This design was run with a modified .lib file in place of the original IHP SG13G2 PDK's. Gate delays, capacitances and power were changed (see the excerpt below), so these are not the results of the original IHP SG13G2. The PDK's .lef, .gds and wire RC files are unchanged.

==> config.mk <==
export PLATFORM = ihp-sg13g2
export DESIGN_NAME = buzzer_sequencer
export DESIGN_NICKNAME = d
export VERILOG_FILES = /design/src/rtl/buzzer_sequencer.sv
export SDC_FILE = /design/constraint.sdc
export NUM_CORES = 1
export LEC_CHECK = 0
export BUFFER_PORTS_ARGS = -buffer_cell sg13g2_buf_2
export CAP_MARGIN = 10
export CELL_PAD_IN_SITES_DETAIL_PLACEMENT = 0
export CELL_PAD_IN_SITES_GLOBAL_PLACEMENT = 1
export CORE_UTILIZATION = 54
export DETAILED_ROUTE_END_ITERATION = 16
export LIB_FILES = /design/modified/sg13g2_stdcell_typ_1p20V_25C.lib
export PLACE_DENSITY = 0.91
export SLEW_MARGIN = 20
export SYNTH_ARGS = -nofsm -noshare
export SYNTH_HDL_FRONTEND = slang
export SYNTH_SLANG_ARGS = --single-unit
==> constraint.sdc <==
create_clock -name clk -period 7.7 [get_ports clk]
set_input_delay 1.54 -clock clk [delete_from_list [all_inputs] [get_ports clk]]
set_output_delay 1.54 -clock clk [all_outputs]
set_load 0.05 [all_outputs]
==> src/rtl/buzzer_sequencer.sv <==
// -----------------------------------------------------------------------------
// buzzer_sequencer
//   Shares the single piezo buzzer among three keypad-lock events: key click,
//   unlock success and wrong-code alarm. Each event plays a fixed square-wave
//   pattern. A higher-priority request preempts the current pattern
//   (ERR > OK > KEY). A request of the same priority restarts its own pattern.
//
// Ports
//   clk        in   system clock
//   RSTn       in   synchronous reset, ACTIVE-HIGH despite the name
//   req_key    in   key-click request pulse
//   req_ok     in   success request pulse
//   req_err    in   alarm request pulse
//   mute       in   level; forces buzzer low, sequencing keeps running
//   buzzer     out  registered square-wave drive
//   busy       out  a pattern is playing
//   active_id  out  0 none, 1 key, 2 ok, 3 err
//
// Build option
//   BUZZ_QUEUE_EN : when defined, a one-entry pending slot keeps a rejected
//                   lower-priority request and plays it as soon as the current
//                   pattern ends, with no idle cycle in between.
// -----------------------------------------------------------------------------
module buzzer_sequencer #(
   parameter int CNT_W      = 32,
   parameter int KEY_HALF   = 50000,
   parameter int KEY_LEN    = 10000000,
   parameter int OK_HALF    = 25000,
   parameter int OK_LEN     = 30000000,
   parameter int ERR_HALF   = 100000,
   parameter int ERR_GAP_LO = 5000000,
   parameter int ERR_GAP_HI = 10000000,
   parameter int ERR_LEN    = 15000000
) (
   input  logic       clk,
   input  logic       RSTn,
   input  logic       req_key,
   input  logic       req_ok,
   input  logic       req_err,
   input  logic       mute,
   output logic       buzzer,
   output logic       busy,
   output logic [1:0] active_id
);

   // State encoding equals both the reported id and the priority rank.
   typedef enum logic [1:0] {
      ST_IDLE = 2'd0,
      ST_KEY  = 2'd1,
      ST_OK   = 2'd2,
      ST_ERR  = 2'd3
   } state_t;

   localparam logic [CNT_W-1:0] ZERO_C       = {CNT_W{1'b0}};
   localparam logic [CNT_W-1:0] ONE_C        = {{(CNT_W-1){1'b0}}, 1'b1};
   localparam logic [CNT_W-1:0] KEY_HALF_C   = CNT_W'(KEY_HALF);
   localparam logic [CNT_W-1:0] KEY_LEN_C    = CNT_W'(KEY_LEN);
   localparam logic [CNT_W-1:0] OK_HALF_C    = CNT_W'(OK_HALF);
   localparam logic [CNT_W-1:0] OK_LEN_C     = CNT_W'(OK_LEN);
   localparam logic [CNT_W-1:0] ERR_HALF_C   = CNT_W'(ERR_HALF);
   localparam logic [CNT_W-1:0] ERR_GAP_LO_C = CNT_W'(ERR_GAP_LO);
   localparam logic [CNT_W-1:0] ERR_GAP_HI_C = CNT_W'(ERR_GAP_HI);
   localparam logic [CNT_W-1:0] ERR_LEN_C    = CNT_W'(ERR_LEN);

   function automatic logic [CNT_W-1:0] half_of(input state_t s);
      case (s)
         ST_KEY:  half_of = KEY_HALF_C;
         ST_OK:   half_of = OK_HALF_C;
         ST_ERR:  half_of = ERR_HALF_C;
         default: half_of = ONE_C;
      endcase
   endfunction

   function automatic logic [CNT_W-1:0] len_of(input state_t s);
      case (s)
         ST_KEY:  len_of = KEY_LEN_C;
         ST_OK:   len_of = OK_LEN_C;
         ST_ERR:  len_of = ERR_LEN_C;
         default: len_of = ONE_C;
      endcase
   endfunction

   state_t           state_q, state_d;
   logic [CNT_W-1:0] dur_q, dur_d;
   logic [CNT_W-1:0] tone_cnt_q, tone_cnt_d;
   logic             tone_bit_q, tone_bit_d;
   logic             buzzer_q, buzzer_d;
   logic             busy_q, busy_d;
   logic [1:0]       active_id_q, active_id_d;
   state_t           win_s;
   logic             accept_s;
   logic             last_s;
   logic             gap_s;
`ifdef BUZZ_QUEUE_EN
   logic             pend_valid_q, pend_valid_d;
   state_t           pend_id_q, pend_id_d;
`endif

   // Pick the highest simultaneous request and decide whether it may take over.
   always_comb begin
      if (req_err) begin
         win_s = ST_ERR;
      end else if (req_ok) begin
         win_s = ST_OK;
      end else if (req_key) begin
         win_s = ST_KEY;
      end else begin
         win_s = ST_IDLE;
      end
      accept_s = (win_s != ST_IDLE) && (win_s >= state_q);
      last_s   = (state_q != ST_IDLE) && (dur_q == (len_of(state_q) - ONE_C));
   end

   // Next-state, duration and tone counters (plus the pending slot if built in).
   always_comb begin
      state_d    = state_q;
      dur_d      = dur_q;
      tone_cnt_d = tone_cnt_q;
      tone_bit_d = tone_bit_q;
`ifdef BUZZ_QUEUE_EN
      // A rejected request is merged first so one arriving on the last cycle
      // can already follow on without a gap.
      if ((win_s != ST_IDLE) && !accept_s &&
          (!pend_valid_q || (win_s >= pend_id_q))) begin
         pend_valid_d = 1'b1;
         pend_id_d    = win_s;
      end else begin
         pend_valid_d = pend_valid_q;
         pend_id_d    = pend_id_q;
      end
`endif
      if (accept_s) begin
         // New pattern always opens with the tone high.
         state_d    = win_s;
         dur_d      = ZERO_C;
         tone_cnt_d = ZERO_C;
         tone_bit_d = 1'b1;
      end else if (last_s) begin
`ifdef BUZZ_QUEUE_EN
         if (pend_valid_d) begin
            state_d      = pend_id_d;
            dur_d        = ZERO_C;
            tone_cnt_d   = ZERO_C;
            tone_bit_d   = 1'b1;
            pend_valid_d = 1'b0;
         end else begin
            state_d    = ST_IDLE;
            dur_d      = ZERO_C;
            tone_cnt_d = ZERO_C;
            tone_bit_d = 1'b0;
         end
`else
         state_d    = ST_IDLE;
         dur_d      = ZERO_C;
         tone_cnt_d = ZERO_C;
         tone_bit_d = 1'b0;
`endif
      end else if (state_q != ST_IDLE) begin
         dur_d = dur_q + ONE_C;
         if (tone_cnt_q == (half_of(state_q) - ONE_C)) begin
            tone_cnt_d = ZERO_C;
            tone_bit_d = ~tone_bit_q;
         end else begin
            tone_cnt_d = tone_cnt_q + ONE_C;
         end
      end else begin
         dur_d      = ZERO_C;
         tone_cnt_d = ZERO_C;
         tone_bit_d = 1'b0;
      end
   end

   // Output values derived from the next state so they line up with it.
   always_comb begin
      gap_s       = (state_d == ST_ERR) && (dur_d >= ERR_GAP_LO_C) && (dur_d < ERR_GAP_HI_C);
      buzzer_d    = tone_bit_d & (state_d != ST_IDLE) & ~gap_s & ~mute;
      busy_d      = (state_d != ST_IDLE);
      active_id_d = state_d;
   end

   // State and output registers; reset (active-high) overrides any request.
   always_ff @(posedge clk) begin
      if (RSTn) begin
         state_q      <= ST_IDLE;
         dur_q        <= ZERO_C;
         tone_cnt_q   <= ZERO_C;
         tone_bit_q   <= 1'b0;
         buzzer_q     <= 1'b0;
         busy_q       <= 1'b0;
         active_id_q  <= 2'd0;
`ifdef BUZZ_QUEUE_EN
         pend_valid_q <= 1'b0;
         pend_id_q    <= ST_IDLE;
`endif
      end else begin
         state_q      <= state_d;
         dur_q        <= dur_d;
         tone_cnt_q   <= tone_cnt_d;
         tone_bit_q   <= tone_bit_d;
         buzzer_q     <= buzzer_d;
         busy_q       <= busy_d;
         active_id_q  <= active_id_d;
`ifdef BUZZ_QUEUE_EN
         pend_valid_q <= pend_valid_d;
         pend_id_q    <= pend_id_d;
`endif
      end
   end

   assign buzzer    = buzzer_q;
   assign busy      = busy_q;
   assign active_id = active_id_q;

endmodule

==> ihp-sg13g2_excerpts/config.mk <==
# From ihp-sg13g2/config.mk (excerpt)
# A value set with ?= is a default, which the design's own settings replace.
export DONT_USE_CELLS += \
sg13g2_lgcp_1 \
sg13g2_sighold \
sg13g2_slgcp_1 \
sg13g2_dfrbp_2
export IO_PLACER_V ?= Metal2
export IO_PLACER_H ?= Metal3
export MIN_ROUTING_LAYER    ?= Metal2
export MAX_ROUTING_LAYER    ?= Metal5
==> ihp-sg13g2_excerpts/tech.lef <==
# From ihp-sg13g2/lef/sg13g2_tech.lef (excerpt)
LAYER Metal2
  TYPE ROUTING ;
  DIRECTION VERTICAL ;
  PITCH 0.48 ;
  WIDTH 0.20 ;
END Metal2
LAYER Metal3
  TYPE ROUTING ;
  DIRECTION HORIZONTAL ;
  PITCH 0.42 ;
  WIDTH 0.20 ;
END Metal3
LAYER Metal4
  TYPE ROUTING ;
  DIRECTION VERTICAL ;
  PITCH 0.48 ;
  WIDTH 0.20 ;
END Metal4
LAYER Metal5
  TYPE ROUTING ;
  DIRECTION HORIZONTAL ;
  PITCH 0.42 ;
  WIDTH 0.20 ;
END Metal5
# From ihp-sg13g2/lef/sg13g2_stdcell.lef (excerpt)
SITE CoreSite
  CLASS CORE ;
  SIZE 0.48 BY 3.78 ;
END CoreSite
==> ihp-sg13g2_excerpts/setRC.tcl <==
# From ihp-sg13g2/setRC.tcl (excerpt)
# kohm/um and pF/um, for estimates until the routed wires are extracted.
set_layer_rc -layer Metal2 -resistance 2.53519E-03 -capacitance 1.69121E-04
set_layer_rc -layer Metal3 -resistance 1.54329E-03 -capacitance 1.82832E-04
set_layer_rc -layer Metal4 -resistance 6.31424E-04 -capacitance 1.66454E-04
set_layer_rc -layer Metal5 -resistance 6.84051E-04 -capacitance 8.57431E-05
set_wire_rc -signal -resistance 2.07259E-03 -capacitance 1.73072E-04
set_wire_rc -clock -resistance 2.48603E-03 -capacitance 1.44812E-04
==> ihp-sg13g2_excerpts/modified/cells.lib <==
/* Modified .lib (not the original IHP SG13G2 values) */
/* An excerpt, not the whole library; the values are the modified ones that the flow read. Cells:
   for some kinds of gate, the type with the most total area after synthesis of the first run. It
   also covers part of the worst setup path after synthesis of the first run. Some of that path's
   arcs have their delay table, with only the index points near the path's slews and loads. Where
   several tables fit an arc's edges, the slowest sets its delay; tables that set no delay on this
   path are left out. Further tables are examples, with their first few index points only. Other
   cells, attributes and tables are omitted. */
/* /design/modified/sg13g2_stdcell_typ_1p20V_25C.lib (modified) */
library (sg13g2_stdcell_typ_1p20V_25C) {
  delay_model : table_lookup;
  capacitive_load_unit (1,pf);
  leakage_power_unit : "1pW";
  time_unit : "1ns";
  voltage_unit : "1V";
  nom_voltage : 1.2;
  power_lut_template (POWER_7x7ds1) {
    variable_1 : input_transition_time;
    variable_2 : total_output_net_capacitance;
  }
  lu_table_template (TIMING_DELAY_7x7ds1) {
    variable_1 : input_net_transition;
    variable_2 : total_output_net_capacitance;
  }
  power_lut_template (passive_POWER_7x1ds1) {
    variable_1 : input_transition_time;
  }
  cell (sg13g2_a21oi_1) {
    area : 9.072;
    cell_leakage_power : 103.029;
    pin (Y) {
      direction : "output";
      function : "!((A1*A2)+B1)";
      max_capacitance : 0.3;
    }
    pin (A1) {
      direction : "input";
      capacitance : 0.00358656;
    }
    pin (A2) {
      direction : "input";
      capacitance : 0.00362889;
    }
    pin (B1) {
      direction : "input";
      capacitance : 0.00342517;
    }
  }
  cell (sg13g2_a22oi_1) {
    area : 10.8486;
    pin (Y) {
      direction : "output";
      function : "!((A1*A2)+(B1*B2))";
      max_capacitance : 0.3;
      timing () {
        related_pin : "A2";
        timing_sense : negative_unate;
        timing_type : combinational;
        when : "(A1 * B1)";
        cell_fall (TIMING_DELAY_7x7ds1) {
          index_1 ("0.0186, 0.0966");
          index_2 ("0.001, 0.0234");
          values ( \
            "0.0672514, 0.199259", \
            "0.109214, 0.251151" \
          );
        }
      }
    }
    pin (A1) {
      direction : "input";
      capacitance : 0.0036933;
    }
    pin (A2) {
      direction : "input";
      capacitance : 0.00368387;
    }
    pin (B1) {
      direction : "input";
      capacitance : 0.00361507;
    }
    pin (B2) {
      direction : "input";
      capacitance : 0.00358831;
    }
  }
  cell (sg13g2_and2_1) {
    area : 9.072;
    cell_leakage_power : 159.628;
    pin (X) {
      direction : "output";
      function : "(A*B)";
      max_capacitance : 0.3;
      timing () {
        related_pin : "A";
        timing_sense : positive_unate;
        timing_type : combinational;
        cell_rise (TIMING_DELAY_7x7ds1) {
          index_1 ("0.0186, 0.0966");
          index_2 ("0.001, 0.0234");
          values ( \
            "0.0716013, 0.145889", \
            "0.106366, 0.181705" \
          );
        }
      }
    }
    pin (A) {
      direction : "input";
      capacitance : 0.00239001;
    }
    pin (B) {
      direction : "input";
      capacitance : 0.00238395;
    }
  }
  cell (sg13g2_buf_2) {
    area : 9.072;
    pin (X) {
      direction : "output";
      function : "A";
      max_capacitance : 0.6;
      timing () {
        related_pin : "A";
        timing_sense : positive_unate;
        timing_type : combinational;
        cell_fall (TIMING_DELAY_7x7ds1) {
          index_1 ("0.0186, 0.0966, 0.174");
          index_2 ("0.001, 0.0468");
          values ( \
            "0.0824144, 0.165467", \
            "0.131394, 0.216201", \
            "0.163596, 0.250974" \
          );
        }
      }
    }
    pin (A) {
      direction : "input";
      capacitance : 0.00345742;
    }
  }
  cell (sg13g2_buf_4) {
    area : 14.5152;
    cell_leakage_power : 479.043;
    pin (X) {
      direction : "output";
      function : "A";
      max_capacitance : 1.2;
      timing () {
        related_pin : "A";
        timing_sense : positive_unate;
        timing_type : combinational;
        cell_fall (TIMING_DELAY_7x7ds1) {
          index_1 ("0.0186, 0.0966");
          index_2 ("0.001, 0.0936");
          values ( \
            "0.0843002, 0.170972", \
            "0.134791, 0.222824" \
          );
        }
      }
    }
    pin (A) {
      direction : "input";
      capacitance : 0.00488684;
    }
  }
  cell (sg13g2_dfrbpq_1) {
    area : 48.9888;
    cell_leakage_power : 857.667;
    pin (Q) {
      direction : "output";
      function : "IQ";
      max_capacitance : 0.3;
      timing () {
        related_pin : "CLK";
        timing_sense : non_unate;
        timing_type : rising_edge;
        cell_rise (TIMING_DELAY_7x7ds1) {
          index_1 ("0.0186, 0.0966, 0.174");
          index_2 ("0.001, 0.0234");
          values ( \
            "0.301682, 0.427603", \
            "0.374194, 0.501225", \
            "0.423735, 0.550532" \
          );
        }
      }
    }
    pin (CLK) {
      direction : "input";
      capacitance : 0.0034898;
      internal_power () {
        rise_power (passive_POWER_7x1ds1) {
          index_1 ("0.0186, 0.0966, 0.174");
          values ( \
            "0.00883744, 0.0085284, 0.00854952" \
          );
        }
      }
    }
    pin (D) {
      direction : "input";
      capacitance : 0.00178872;
    }
    pin (RESET_B) {
      direction : "input";
      capacitance : 0.00640919;
    }
    ff (IQ,IQN) {
      clear : "RESET_B'";
      clocked_on : "CLK";
      next_state : "D";
    }
  }
  cell (sg13g2_inv_1) {
    area : 5.4432;
    cell_leakage_power : 105.845;
    pin (Y) {
      direction : "output";
      function : "!(A)";
      max_capacitance : 0.3;
      timing () {
        related_pin : "A";
        timing_sense : negative_unate;
        timing_type : combinational;
        cell_rise (TIMING_DELAY_7x7ds1) {
          index_1 ("0.0186, 0.0966");
          index_2 ("0.001, 0.0234, 0.039");
          values ( \
            "0.0255002, 0.105272, 0.15889", \
            "0.0493934, 0.15795, 0.213704" \
          );
        }
      }
    }
    pin (A) {
      direction : "input";
      capacitance : 0.0031542;
    }
  }
  cell (sg13g2_mux2_1) {
    area : 18.144;
    cell_leakage_power : 285.753;
    pin (X) {
      direction : "output";
      function : "(!S*A0)+(S*A1)";
      max_capacitance : 0.3;
      timing () {
        related_pin : "A0";
        timing_sense : positive_unate;
        timing_type : combinational;
        cell_rise (TIMING_DELAY_7x7ds1) {
          index_1 ("0.0186, 0.0966, 0.174");
          index_2 ("0.001, 0.0234, 0.039");
          values ( \
            "0.115866, 0.219437, 0.284538", \
            "0.16795, 0.272008, 0.337251", \
            "0.203392, 0.308761, 0.374213" \
          );
        }
      }
    }
    pin (A0) {
      direction : "input";
      capacitance : 0.00344788;
    }
    pin (A1) {
      direction : "input";
      capacitance : 0.00357692;
    }
    pin (S) {
      direction : "input";
      capacitance : 0.00626238;
    }
  }
  cell (sg13g2_nand2_1) {
    area : 7.2576;
    cell_leakage_power : 110.494;
    pin (Y) {
      direction : "output";
      function : "!(A*B)";
      max_capacitance : 0.3;
      timing () {
        related_pin : "B";
        timing_sense : negative_unate;
        timing_type : combinational;
        cell_fall (TIMING_DELAY_7x7ds1) {
          index_1 ("0.174, 0.3294, 0.6408");
          index_2 ("0.001, 0.0234");
          values ( \
            "0.0858066, 0.227776", \
            "0.107106, 0.2872", \
            "0.135401, 0.379662" \
          );
        }
      }
    }
    pin (A) {
      direction : "input";
      capacitance : 0.00259734;
    }
    pin (B) {
      direction : "input";
      capacitance : 0.00268031;
    }
  }
  cell (sg13g2_nand2b_1) {
    area : 9.072;
    pin (Y) {
      direction : "output";
      function : "!(!A_N*B)";
      max_capacitance : 0.3;
      timing () {
        related_pin : "A_N";
        timing_sense : positive_unate;
        timing_type : combinational;
        cell_fall (TIMING_DELAY_7x7ds1) {
          index_1 ("0.0186, 0.0966");
          index_2 ("0.001, 0.0234");
          values ( \
            "0.0726743, 0.184076", \
            "0.110035, 0.222125" \
          );
        }
      }
    }
    pin (A_N) {
      direction : "input";
      capacitance : 0.00201796;
    }
    pin (B) {
      direction : "input";
      capacitance : 0.00272283;
    }
  }
  cell (sg13g2_nor2_1) {
    area : 7.2576;
    cell_leakage_power : 79.6066;
    pin (Y) {
      direction : "output";
      function : "!(A+B)";
      max_capacitance : 0.3;
      timing () {
        related_pin : "B";
        timing_sense : negative_unate;
        timing_type : combinational;
        cell_rise (TIMING_DELAY_7x7ds1) {
          index_1 ("0.0186, 0.0966, 0.174");
          index_2 ("0.001, 0.0234");
          values ( \
            "0.0407603, 0.193067", \
            "0.067066, 0.233666", \
            "0.0812753, 0.271916" \
          );
        }
      }
      internal_power () {
        related_pin : "B";
        rise_power (POWER_7x7ds1) {
          index_1 ("0.0186, 0.0966");
          index_2 ("0.001, 0.0234");
          values ( \
            "0.00294143, 0.0034916", \
            "0.00283158, 0.00315806" \
          );
        }
      }
    }
    pin (A) {
      direction : "input";
      capacitance : 0.003588;
    }
    pin (B) {
      direction : "input";
      capacitance : 0.00344449;
    }
  }
  cell (sg13g2_o21ai_1) {
    area : 9.072;
    cell_leakage_power : 107.644;
    pin (Y) {
      direction : "output";
      function : "!((A1+A2)*B1)";
      max_capacitance : 0.3;
      timing () {
        related_pin : "A1";
        timing_sense : negative_unate;
        timing_type : combinational;
        cell_rise (TIMING_DELAY_7x7ds1) {
          index_1 ("0.0186, 0.0966, 0.174");
          index_2 ("0.001, 0.0234");
          values ( \
            "0.0882308, 0.295188", \
            "0.12586, 0.337962", \
            "0.150327, 0.37457" \
          );
        }
      }
    }
    pin (A1) {
      direction : "input";
      capacitance : 0.00306811;
    }
    pin (A2) {
      direction : "input";
      capacitance : 0.00303995;
    }
    pin (B1) {
      direction : "input";
      capacitance : 0.00292076;
    }
  }
  cell (sg13g2_or2_1) {
    area : 9.072;
    cell_leakage_power : 110.299;
    pin (X) {
      direction : "output";
      function : "(A+B)";
      max_capacitance : 0.3;
      timing () {
        related_pin : "A";
        timing_sense : positive_unate;
        timing_type : combinational;
        cell_rise (TIMING_DELAY_7x7ds1) {
          index_1 ("0.0186, 0.0966, 0.174");
          index_2 ("0.001, 0.0234, 0.039");
          values ( \
            "0.0597487, 0.129681, 0.17572", \
            "0.0991422, 0.16963, 0.215725", \
            "0.124547, 0.195956, 0.242008" \
          );
        }
      }
    }
    pin (A) {
      direction : "input";
      capacitance : 0.00232062;
    }
    pin (B) {
      direction : "input";
      capacitance : 0.00215929;
    }
  }
  cell (sg13g2_tiehi) {
    area : 7.2576;
    cell_leakage_power : 72.5826;
    pin (L_HI) {
      direction : "output";
      function : "1";
    }
  }
  cell (sg13g2_xor2_1) {
    area : 14.5152;
    cell_leakage_power : 223.629;
    pin (X) {
      direction : "output";
      function : "(A^B)";
      max_capacitance : 0.3;
      timing () {
        related_pin : "A";
        timing_sense : non_unate;
        timing_type : combinational;
        cell_rise (TIMING_DELAY_7x7ds1) {
          index_1 ("0.0186, 0.0966");
          index_2 ("0.001, 0.0234, 0.039");
          values ( \
            "0.119214, 0.387054, 0.570497", \
            "0.177299, 0.454247, 0.638287" \
          );
        }
      }
      internal_power () {
        related_pin : "B";
        rise_power (POWER_7x7ds1) {
          index_1 ("0.0186, 0.0966, 0.174");
          index_2 ("0.001, 0.0234, 0.039");
          values ( \
            "0.00987066, 0.00928905, 0.00898837", \
            "0.00890266, 0.00882555, 0.00863127", \
            "0.00868646, 0.00871588, 0.0085733" \
          );
        }
      }
    }
    pin (A) {
      direction : "input";
      capacitance : 0.00591763;
    }
    pin (B) {
      direction : "input";
      capacitance : 0.00528968;
    }
  }
}
The following results are with the modified .lib, not the original.
### Yosys cells after proc, flatten, opt, wreduce, memory -nomap -nowiden

Index checks and enable logic that the tools add are counted.
W data, S select, Z words.

* logic and storage cells: 51
* register bits: 69
* input port bits: 6

* magnitude comparators: 3
* reductions and logical operators: 8
* eq/ne operators: 6
* multiplexer cells: 17
* $add $sub $neg: 4
* bitwise logic cells: 7

Operators by type and width (number)
* $mux W32: 6
* $pmux W25 S3: 1
* $add A32 B1 Y32 const B: 2
* $eq A32 B32 Y1: 2
* $sub A32 B1 Y32 const B: 2
* $pmux W17 S3: 1
* $ge A32 B23 Y1 const B: 1
* $lt A32 B24 Y1 const B: 1
* $mux W2: 4
* $eq A2 B2 Y1 const B: 3
* $reduce_bool A2 Y1: 3
* $mux W1: 5
* $reduce_or A5 Y1: 1
* $logic_and A1 B1 Y1: 4
* $not A1 Y1: 4
* $and A1 B1 Y1: 3
* $eq A2 B1 Y1 const B: 1
* $ge A2 B2 Y1: 1

### Logic depth before layout (Yosys ltp)

Gate-level depths: netlist of the first run.

* depth in word-level cells: 16
* depth in mapped cells: 13

### Worst setup path before layout of the first run

No wires, ideal clock.

* path type: input-to-reg
* start point: input req_ok
* end point: register tone_cnt_q[16]
* setup slack: 4523 ps
* stages on the path: 11
* data required time: 7452 ps
* data arrival time: 2928 ps
* cell sequence: nor2_1 > a22oi_1 > nor2_1 > nand2_1 > buf_2 > nand2b_1 > buf_4 > nand2b_1 > buf_2 > buf_4 > nor2_1

* cells in the longest elaborated chain, start to end: 5

Ends and longest elaborated chain
* start: declaration: line 38 `input logic req_ok,`
* $mux W2 (*): line 103 `end else if (req_ok) begin`
* $mux W2 (*): line 101 `if (req_err) begin`
* $ge A2 B2 Y1 or $reduce_bool A2 Y1 (tied branches): line 110 `accept_s = (win_s != ST_IDLE) && (win_s >= state_q);`
* $logic_and A1 B1 Y1 (*): line 110
* $reduce_or A5 Y1 (no source line) (*)
* end signal: assignment: line 198 `tone_cnt_q <= tone_cnt_d;`
* end: declaration: line 85 `logic [CNT_W-1:0] tone_cnt_q, tone_cnt_d;`

Every way passes the cells marked *; elsewhere a longest branch is shown, timed or not.
A chain may end at the register's enable or synchronous reset.

### Use of the excerpt's cells after synthesis of the first run

Cells by type
* dfrbpq_1: number 69, area 3380.2 um2
* nor2_1: number 88, area 638.7 um2
* xor2_1: number 33, area 479.0 um2
* nand2_1: number 40, area 290.3 um2
* a21oi_1: number 16, area 145.2 um2
* buf_4: number 10, area 145.2 um2
* o21ai_1: number 14, area 127.0 um2
* and2_1: number 13, area 117.9 um2
* or2_1: number 11, area 99.8 um2
* a22oi_1: number 9, area 97.6 um2
* nand2b_1: number 10, area 90.7 um2
* inv_1: number 15, area 81.6 um2
* buf_2: number 8, area 72.6 um2
* mux2_1: number 3, area 54.4 um2
* tiehi: number 1, area 7.3 um2
* types not in the excerpt (18): number 142, area 1674.7 um2
* all cells: number 482, area 7502.2 um2

### Worst setup path after synthesis of the first run, arc by arc

No wires, ideal clock.

* path type: input-to-reg
* input arrival: 1.5400 ns

Arcs
* nor2_1: arc A -> Y, edges fall -> rise, input slew 0.0000 ns, fanout 2, load capacitance 0.0072 pF, arc delay 0.0832 ns, arrival at the output 1.6232 ns
* a22oi_1: arc A2 -> Y, edges rise -> fall, input slew 0.0871 ns, fanout 2, load capacitance 0.0055 pF, arc delay 0.1322 ns, arrival at the output 1.7554 ns
* nor2_1: arc B -> Y, edges fall -> rise, input slew 0.0964 ns, fanout 7, load capacitance 0.0205 pF, arc delay 0.2119 ns, arrival at the output 1.9674 ns
* nand2_1: arc B -> Y, edges rise -> fall, input slew 0.2163 ns, fanout 1, load capacitance 0.0034 pF, arc delay 0.1079 ns, arrival at the output 2.0753 ns
* buf_2: arc A -> X, edges fall -> fall, input slew 0.0647 ns, fanout 7, load capacitance 0.0230 pF, arc delay 0.1519 ns, arrival at the output 2.2271 ns
* nand2b_1: arc A_N -> Y, edges fall -> fall, input slew 0.0657 ns, fanout 1, load capacitance 0.0047 pF, arc delay 0.1136 ns, arrival at the output 2.3408 ns
* buf_4: arc A -> X, edges fall -> fall, input slew 0.0585 ns, fanout 8, load capacitance 0.0267 pF, arc delay 0.1343 ns, arrival at the output 2.4751 ns
* nand2b_1: arc A_N -> Y, edges fall -> fall, input slew 0.0489 ns, fanout 1, load capacitance 0.0034 pF, arc delay 0.0991 ns, arrival at the output 2.5742 ns
* buf_2: arc A -> X, edges fall -> fall, input slew 0.0465 ns, fanout 5, load capacitance 0.0213 pF, arc delay 0.1370 ns, arrival at the output 2.7112 ns
* buf_4: arc A -> X, edges fall -> fall, input slew 0.0618 ns, fanout 10, load capacitance 0.0395 pF, arc delay 0.1486 ns, arrival at the output 2.8598 ns
* nor2_1: arc A -> Y, edges fall -> rise, input slew 0.0614 ns, fanout 1, load capacitance 0.0018 pF, arc delay 0.0685 ns, arrival at the output 2.9283 ns

* data arrival time: 2.9283 ns
* data required time: 7.4517 ns
* setup slack: 4.5234 ns

The following results are with the modified .lib, not the original.
==> results of run 1 <==
worst paths after layout:
| check | startpoint | to | slack (ns) | cells after the start |
|---|---|---|---|---|
| setup / recovery | active_id[1] | tone_cnt_q[1] | 4.10 | 13 |
| hold / removal | tone_cnt_q[0] | tone_cnt_q[0] | 0.63 | 1 |
| setup reg to reg | active_id[1] | tone_cnt_q[1] | 4.10 | 13 |
| hold reg to reg | tone_cnt_q[0] | tone_cnt_q[0] | 0.63 | 1 |
cell families after synthesis:
group | after synthesis | synth area share [%]
multiplexers | 3 | 0.726
XOR/XNOR | 63 | 12.2
buffers and inverters | 44 | 5.27
AO/OA/AOI/OAI | 43 | 5.65
other | 1 | 0.0967
AND/OR/NAND/NOR | 259 | 31.0
flip-flops | 69 | 45.1
placed cells by master, fill, tap and decap left out, drive strengths merged:
cell type / Yosys / final
a21o: 2 / 2
a21oi: 16 / 16
a221oi: 2 / 2
a22oi: 9 / 9
and2: 13 / 13
and3: 5 / 5
and4: 7 / 7
buf: 29 / 55
dfrbpq: 69 / 69
inv: 15 / 15
mux2: 3 / 3
nand2: 40 / 40
nand2b: 10 / 10
nand3: 17 / 17
nand3b: 4 / 4
nand4: 18 / 18
nor2: 89 / 89
nor2b: 9 / 9
nor3: 12 / 12
nor4: 15 / 15
o21ai: 14 / 14
or2: 11 / 11
or3: 5 / 5
or4: 4 / 4
tiehi: 1 / 69
xnor2: 30 / 30
xor2: 33 / 33
synthesized netlist by cell type (all sizes together), types with 14 or more instances:
cell type,count
nor2,89
dfrbpq,69
nand2,40
xor2,33
xnor2,30
buf,29
nand4,18
nand3,17
a21oi,16
inv,15
nor4,15
o21ai,14
report_power, final:
group	total [W]	internal [W]	switching (W)
registers	0.000389	0.000387	0.00000154
clock network	0.000383	0.000260	0.000122
logic	0.0000321	0.0000108	0.0000213
metrics by stage:
stage                     cells  setup slack, ns  utilization (%)
after floorplan             550             4.52                -
after global placement      548             3.80             59.2
after detailed placement    548             3.68             59.2
after CTS                   576             4.09             62.9
after global routing        576             3.71             62.9
final                       576             4.10             62.9
state kept, by name (all words and copies together) (netlist names):
name	count
buzzer	1
busy	1
tone_bit_q	1
dur_q	32
tone_cnt_q	32
active_id	2
worst max-delay path, cell delays in order, from the launching register on:
cell      delay [ns]
dfrbpq_1        0.47
buf_1           0.26
buf_1           0.31
nor2b_1         0.14
nor2_1          0.09
nor2_1          0.07
nor4_1          0.21
nand4_1         0.42
nand2b_1        0.22
nand2b_1        0.21
buf_1           0.25
buf_1           0.30
buf_1           0.30
nor2_1          0.10
layout make-up:
| class | instances | area [um^2] | share of cell area, % |
|---|---|---|---|
| flip-flops and latches | 69 | 3380 | 40.3 |
| inverters | 15 | 81.6 | 0.974 |
| multi-input cells | 368 | 3720 | 44.4 |
| tie cells | 69 | 501 | 5.97 |
| repair buffers | 27 | 212 | 2.53 |
| clock buffers | 28 | 492 | 5.86 |
layer usage:
metal	part of all wire (%)	up-vias	routed length (um)	global-route usage, %
Metal4	2.2	0	259	0.0974
Metal3	46	43	5330	12.2
Metal5	0	-	0	0
Metal1	-	1785	-	-
Metal2	52	1361	6020	17.7
==> flow_summary.json, run 1 <==
{
  "clkLatencyLatePin_ns": 0.53,
  "finalSetupViolations": 0,
  "clock-sinks": 69,
  "grt_antenna_before_repair": 0,
  "start_util_pct": 56.3,
  "yosysTopAreaCellShare_pct": 45.1,
  "cellPowerDensity_nw_per_um2": 95.8,
  "htree_levels": 4,
  "antenna_left": 0,
  "fmax_ghz": 0.278,
  "wl_per_cell_um": 20.2,
  "drive_gt1_share_pct": 7.47,
  "power_w": 0.000804,
  "dieArea_um2": 23400,
  "avgSynthCellArea_um2": 15.6,
  "final_area_um2": 8390,
  "min_path_type": "reg -> reg",
  "cts_root_buffer": "buf_4",
  "coreArea_um2": 13300,
  "rsz0062_at_grt": "no",
  "grt_overflow": 0,
  "port_buffers": 9,
  "ys_warn_count": 1,
  "worstMarginPinSlew_ns": 0.516,
  "synth-seq-area-share_pct": 45.1,
  "synthDistinctLibCells": 33,
  "cts_buffer_depth": 2,
  "cts_tree": "built",
  "die_w_um": 153,
  "worst-path-max-fanout": 8,
  "track_usage_pct": 7.33,
  "synth_flop_cell": "dfrbpq_1",
  "cts_made_buffers": 17,
  "synth_cells": 482,
  "cp-start-kind": "flip-flop",
  "fin_crit_sh_pct": 46.7,
  "violations": "fanout limit",
  "tap-cell-count": 0,
  "ys_ff_latch": 69,
  "cts_resized": 0,
  "vias": 3189,
  "slew_violations": 0,
  "drv_fanout": 1,
  "yosys-top-cells-area": "dfrbpq_1 45%, nor2_1 8.5%, xor2_1 6.4%",
  "grt_pass1_vias": 3350,
  "nets": 573,
  "wl_um": 11600,
  "area_growth_pct": 11.8,
  "clk_pin_slew_ns": 0.06,
  "worstPathArrival_ns": 3.90,
  "status": "complete, but fails checks",
  "cts_setup_buffers": 0,
  "cts_hold_buf": 0,
  "hold_violations": 0,
  "yosysTopAreaCell": "dfrbpq_1",
  "syn_area_um2": 7500,
  "drtIter0Drc": 161,
  "fill_cells": 731,
  "ir_worst_vdd_mv": 1.31,
  "viasPerCell": 5.54,
  "skew_ns": 0.00547,
  "slew_headroom_pct": 79.4,
  "cp.required_ns": 8.00,
  "grt_first_pass_wirelength_um": 19800,
  "critPathKind": "reg -> reg",
  "grt_max_degree": 17,
  "rows": 30,
  "leakage_nw": 431,
  "n_antenna_cell": 0,
  "drt_first_pass_iters": 6,
  "fin_hold_ws_ns": 0.631,
  "dp_hpwl_um": 8940,
  "fin_setup_tns_ns": 0,
  "ioPinCount": 10,
  "place_congestion": 0.483,
  "drcViolationCount": 0,
  "place_area_um2": 7890,
  "maxCapViolCount": 0,
  "post-route-min-period_ns": 3.60,
  "die_h_um": 153,
  "end_kind": "flip-flop"
}
(Power assumes the default switching activity.)
==> run 2, diff against run 1 <==
Settings changed: CORE_UTILIZATION 54 to 50, PLACE_DENSITY 0.91 to 0.86.
Clock period 7.7 ns to 3.75 ns, I/O delays scaled along.
The following results are with the modified .lib, not the original.
==> run 2 against run 1 <==
Compared with the run above:
- the run still ends with fanout limit unresolved
- routed wire length rose by 3.7%
- register-to-register slack lost 3.5 ns
- flip-flop and latch count is the same
- die area is 6.1% higher
- non-clock buffer count grew 2
- global-route usage down 0.060 points
==> flow_summary.json, run 2 (synthesized netlist as in run 1, its figures left out) <==
{
  "clk_pin_slew_ns": 0.06,
  "swShare_pct": 18.1,
  "grt_max_degree": 17,
  "r2r_setup_slack_ns": 0.62,
  "worstMarginPinSlew_ns": 0.583,
  "dieArea_um2": 24800,
  "cts_setup_buffers": 0,
  "rsz0062_at_grt": "no",
  "area_growth_pct": 12.0,
  "fill_cells": 845,
  "dp_hpwl_um": 9190,
  "start_util_pct": 50.9,
  "layout_commonest_cell": "nor2_1",
  "vias": 3316,
  "place_congestion": 0.472,
  "drcViolationCount": 0,
  "grt_antenna_before_repair": 0,
  "antenna_left": 0,
  "crit_buf_inv": 3,
  "violations": "fanout limit",
  "hold_violations": 0,
  "cts_tree": "built",
  "seqCellArea_um2": 3380,
  "reg2reg_from": "active_id[0]",
  "slowest_stage": "dfrbpq_1",
  "p_seq_share_pct": 48.3,
  "die_w_um": 157,
  "startpoint": "active_id[0]",
  "worstPathArrival_ns": 3.43,
  "fin_setup_tns_ns": 0,
  "worstPathCellList": "buf_1 > inv_1 > nor2_1 > nand4_1 > a22oi_1 > nand4_1 > nand2b_1 > nand2b_1 > buf_1 > nor2_1",
  "fmax_ghz": 0.320,
  "crit_end": "tone_cnt_q[5]",
  "layout_common_cells": "88 x nor2_1, 69 x dfrbpq_1, 69 x tiehi",
  "rr_worst_depth": 10,
  "leakage_nw": 540,
  "n_antenna_cell": 0,
  "p_comb_share_pct": 4.1,
  "status": "complete, but fails checks",
  "cp.required_ns": 4.06,
  "post-route-min-period_ns": 3.13,
  "power.switching_w": 0.000299,
  "ioPinCount": 10,
  "nets": 575,
  "cts_buffer_depth": 2,
  "htree_levels": 4,
  "slew_violations": 0,
  "coreArea_um2": 14700,
  "place.detailed.instances": 550,
  "cellPowerDensity_nw_per_um2": 197,
  "slew_headroom_pct": 76.8,
  "cts_hold_buf": 0,
  "viasPerCell": 5.74,
  "port_buffers": 9,
  "tap-cell-count": 0,
  "drtIter0Drc": 147,
  "power_w": 0.00165,
  "worstReg2RegEnd": "tone_cnt_q[5]",
  "fin_crit_sh_pct": 83.3,
  "wl_um": 12000,
  "grt_first_pass_wirelength_um": 20500,
  "drive_gt1_share_pct": 7.61,
  "rows": 32,
  "clock-sinks": 69,
  "cts_root_buffer": "buf_4",
  "cts_made_buffers": 17,
  "drt_first_pass_iters": 4,
  "clkLatencyLatePin_ns": 0.54,
  "finalSetupViolations": 0,
  "multi_input_area_um2": 3720,
  "cpLargestDelayFamily": "simple AND/OR/NAND/NOR gates",
  "worst-path-max-fanout": 8,
  "cp-start-kind": "flip-flop",
  "grt_overflow": 0,
  "die_h_um": 157,
  "final_cells": 578,
  "ir_worst_vdd_mv": 2.18,
  "wl_per_cell_um": 20.8,
  "clkPwrFrac_pct": 47.6,
  "min_path_type": "in -> reg",
  "grt_pass1_vias": 3407,
  "maxCapViolCount": 0,
  "cts_resized": 0,
  "track_usage_pct": 7.27,
  "cp.depth": 10,
  "critPathKind": "reg -> reg",
  "skew_ns": 0.00333,
  "drv_fanout": 1,
  "end_kind": "flip-flop",
  "intPower_w": 0.00135,
  "slowest_delay_ns": 0.50
}
==> run 2: changes by cell type in the layout (fill, tap and decap cells not counted) <==
cell / previous run / this run
buf_1: 18 / 19
buf_2: 20 / 21
==> run 2: final cells by class <==
class | instances | area share, %
multi-input combinational | 368 | 44.3
sequential | 69 | 40.2
tie | 69 | 5.96
clock buffer | 28 | 5.85
timing repair buffer | 29 | 2.72
inverter | 15 | 0.972
==> run 2: per-stage QoR <==
step	hold slack, ns	cell area [um^2]	setup WS, ns	util [%]
5_1_grt	0.369	8400	0.246	57.0
3_3_place_gp	0.600	7910	0.700	53.6
3_5_place_dp	0.616	7910	0.643	53.6
4_1_cts	0.380	8400	0.616	57.0
6_report	0.395	8400	0.625	57.0
2_1_floorplan	0.545	8000	1.04	-
==> run 2: how the worst min path moves through the flow <==
stage	slack (ns)	start	end	depth (start not counted)
4_1_cts	0.38	mute	buzzer	2
3_3_place_gp	0.60	dur_q[0]	dur_q[0]	1
5_1_grt	0.37	mute	buzzer	2
6_report	0.39	mute	buzzer	2
3_5_place_dp	0.62	tone_cnt_q[0]	tone_cnt_q[0]	1
2_1_floorplan	0.55	tone_cnt_q[0]	tone_cnt_q[0]	1
==> run 2: metal layers <==
layer   global-route usage, %  wire [um]  vias up
Metal2                   18.0       6140     1446
Metal4                  0.148        500        0
Metal5                      0          0        -
Metal1                      -          -     1781
Metal3                   11.7       5400       89
==> run 2: power by group through the flow <==
stage	sequential (W)	clock [W]	combinational, W
6_report	0.000798	0.000786	0.0000669
5_1_grt	0.000797	0.000836	0.0000751
4_1_cts	0.000798	0.000799	0.0000656
3_5_place_dp	0.000811	0	0.0000652
3_3_place_gp	0.000811	0	0.0000652
2_1_floorplan	0.000815	0	0.0000481
==> run 3, diff against run 2 <==
Clock period 3.75 ns to 3 ns, I/O delays scaled along.
The following results are with the modified .lib, not the original.
==> run 3 against run 2 <==
Compared with the run above:
- the flow still finishes with violations (fanout limit)
- count of clock-buffer cells in the layout unchanged
- power increased by 25%
- sequential power increased by 25%
- sequential share of layout area decreased by 0.41 points
- clock skew increased by 0.0051 ns
- die area unchanged
- clock power increased by 25%
- flip-flop and latch count unchanged
- first-iteration DRC count increased by 24%
- combinational power increased by 26%
- via count increased by 1.4%
- critical path type unchanged
- critical endpoint is now tone_cnt_q[31]
==> flow_summary.json, run 3 (synthesized netlist as in run 1, its figures left out) <==
{
  "drive_gt1_share_pct": 7.64,
  "skew_ns": 0.00847,
  "place_congestion": 0.471,
  "grt_antenna_before_repair": 0,
  "place.detailed.instances": 560,
  "clkPwrFrac_pct": 47.6,
  "n_antenna_cell": 0,
  "p_comb_share_pct": 4.1,
  "start_util_pct": 50.9,
  "finalSetupViolations": 0,
  "cp-start-kind": "flip-flop",
  "cts_tree": "built",
  "wl_per_cell_um": 20.4,
  "ioPinCount": 10,
  "final_area_um2": 8490,
  "worstPathArrival_ns": 3.07,
  "worstMarginPinSlew_ns": 0.400,
  "grt_pass1_vias": 3365,
  "critPathKind": "reg -> reg",
  "power.switching_w": 0.000374,
  "hold_violations": 0,
  "maxCapViolCount": 0,
  "clock-sinks": 69,
  "violations": "fanout limit",
  "grt_overflow": 0,
  "worst-path-max-fanout": 6,
  "nets": 586,
  "viasPerCell": 5.71,
  "dp_hpwl_um": 9190,
  "cts_made_buffers": 17,
  "tap-cell-count": 0,
  "clk_pin_slew_ns": 0.05,
  "layout_commonest_cell": "nor2_1",
  "port_buffers": 9,
  "die_h_um": 157,
  "min_path_type": "in -> reg",
  "ir_worst_vdd_mv": 3.82,
  "rsz0062_at_grt": "no",
  "area_growth_pct": 13.2,
  "fin_crit_sh_pct": 92.5,
  "final_cells": 589,
  "layout_common_cells": "88 x nor2_1, 69 x dfrbpq_1, 69 x tiehi",
  "die_w_um": 157,
  "drcViolationCount": 0,
  "power_w": 0.00206,
  "drtIter0Drc": 182,
  "end_kind": "flip-flop",
  "intPower_w": 0.00169,
  "cellPowerDensity_nw_per_um2": 243,
  "track_usage_pct": 7.07,
  "grt_first_pass_wirelength_um": 19800,
  "cp.required_ns": 3.29,
  "vias": 3361,
  "rows": 32,
  "cts_setup_buffers": 0,
  "cts_hold_buf": 0,
  "p_seq_share_pct": 48.3,
  "fin_hold_ws_ns": 0.249,
  "antenna_left": 0,
  "leakage_nw": 537,
  "place_area_um2": 7980,
  "slew_violations": 0,
  "fin_setup_tns_ns": 0,
  "r2r_setup_slack_ns": 0.23,
  "fmax_ghz": 0.360,
  "drv_fanout": 1,
  "dieArea_um2": 24800,
  "wl_um": 12000,
  "cts_root_buffer": "buf_4",
  "swShare_pct": 18.1,
  "grt_max_degree": 17,
  "htree_levels": 4,
  "slew_headroom_pct": 84.0,
  "cts_buffer_depth": 2,
  "post-route-min-period_ns": 2.77,
  "clkLatencyLatePin_ns": 0.53,
  "coreArea_um2": 14700,
  "drt_first_pass_iters": 5,
  "status": "complete, but fails checks",
  "cts_resized": 0
}
run 3: changes by cell type in the layout (fill, tap and decap cells not counted), sizes merged:
| cell | before | now |
|---|---|---|
| buf | 57 | 68 |
run 3: area by class of cell:
| type | instances | area, um^2 |
|---|---|---|
| inverter | 15 | 81.6 |
| clock buffer | 28 | 492 |
| multi-input combinational | 368 | 3720 |
| tie | 69 | 501 |
| fill | 825 | 6260 |
| timing repair buffer | 40 | 316 |
| sequential | 69 | 3380 |
run 3: power by group through the flow:
stage / clock, W / sequential (W) / combinational [W]
6_report: 0.000982 / 0.000998 / 0.0000845
5_1_grt: 0.00105 / 0.000997 / 0.0000944
4_1_cts: 0.00100 / 0.000997 / 0.0000836
3_5_place_dp: 0 / 0.00101 / 0.0000834
3_3_place_gp: 0 / 0.00101 / 0.0000834
2_1_floorplan: 0 / 0.00102 / 0.0000601
run 3: per-stage QoR:
| stage | setup slack [ns] | utilization (%) |
|---|---|---|
| global placement | 0.301 | 54.1 |
| CTS | 0.174 | 57.5 |
| global route | 0.00449 | 57.6 |
| finish | 0.226 | 57.6 |
| floorplan | 0.287 | - |
| detailed placement | 0.224 | 54.1 |
run 3: worst paths after layout:
path	endpoint	cells past startpoint	from
setup / recovery	tone_cnt_q[31]	8	tone_cnt_q[0]
hold / removal	buzzer	2	mute
setup reg to reg	tone_cnt_q[31]	8	tone_cnt_q[0]
hold reg to reg	tone_cnt_q[0]	1	tone_cnt_q[0]
run 3: worst max-delay path, cell delays in order, from the launching register on:
cell,delay (ns)
dfrbpq_1,0.47
and4_2,0.26
and3_1,0.19
and4_2,0.26
nand4_1,0.37
nor4_2,0.36
nand4_1,0.23
xor2_1,0.31
nor2_2,0.08
run 3: per-layer routing:
layer | up-vias | wire (um) | GRT usage, % | part of all wire (%)
Metal3 | 81 | 5260 | 11.1 | 44
Metal1 | 1812 | - | - | -
Metal4 | 5 | 517 | 0 | 4.3
Metal2 | 1463 | 6210 | 17.9 | 52
Metal5 | - | 35 | 0 | 0.29
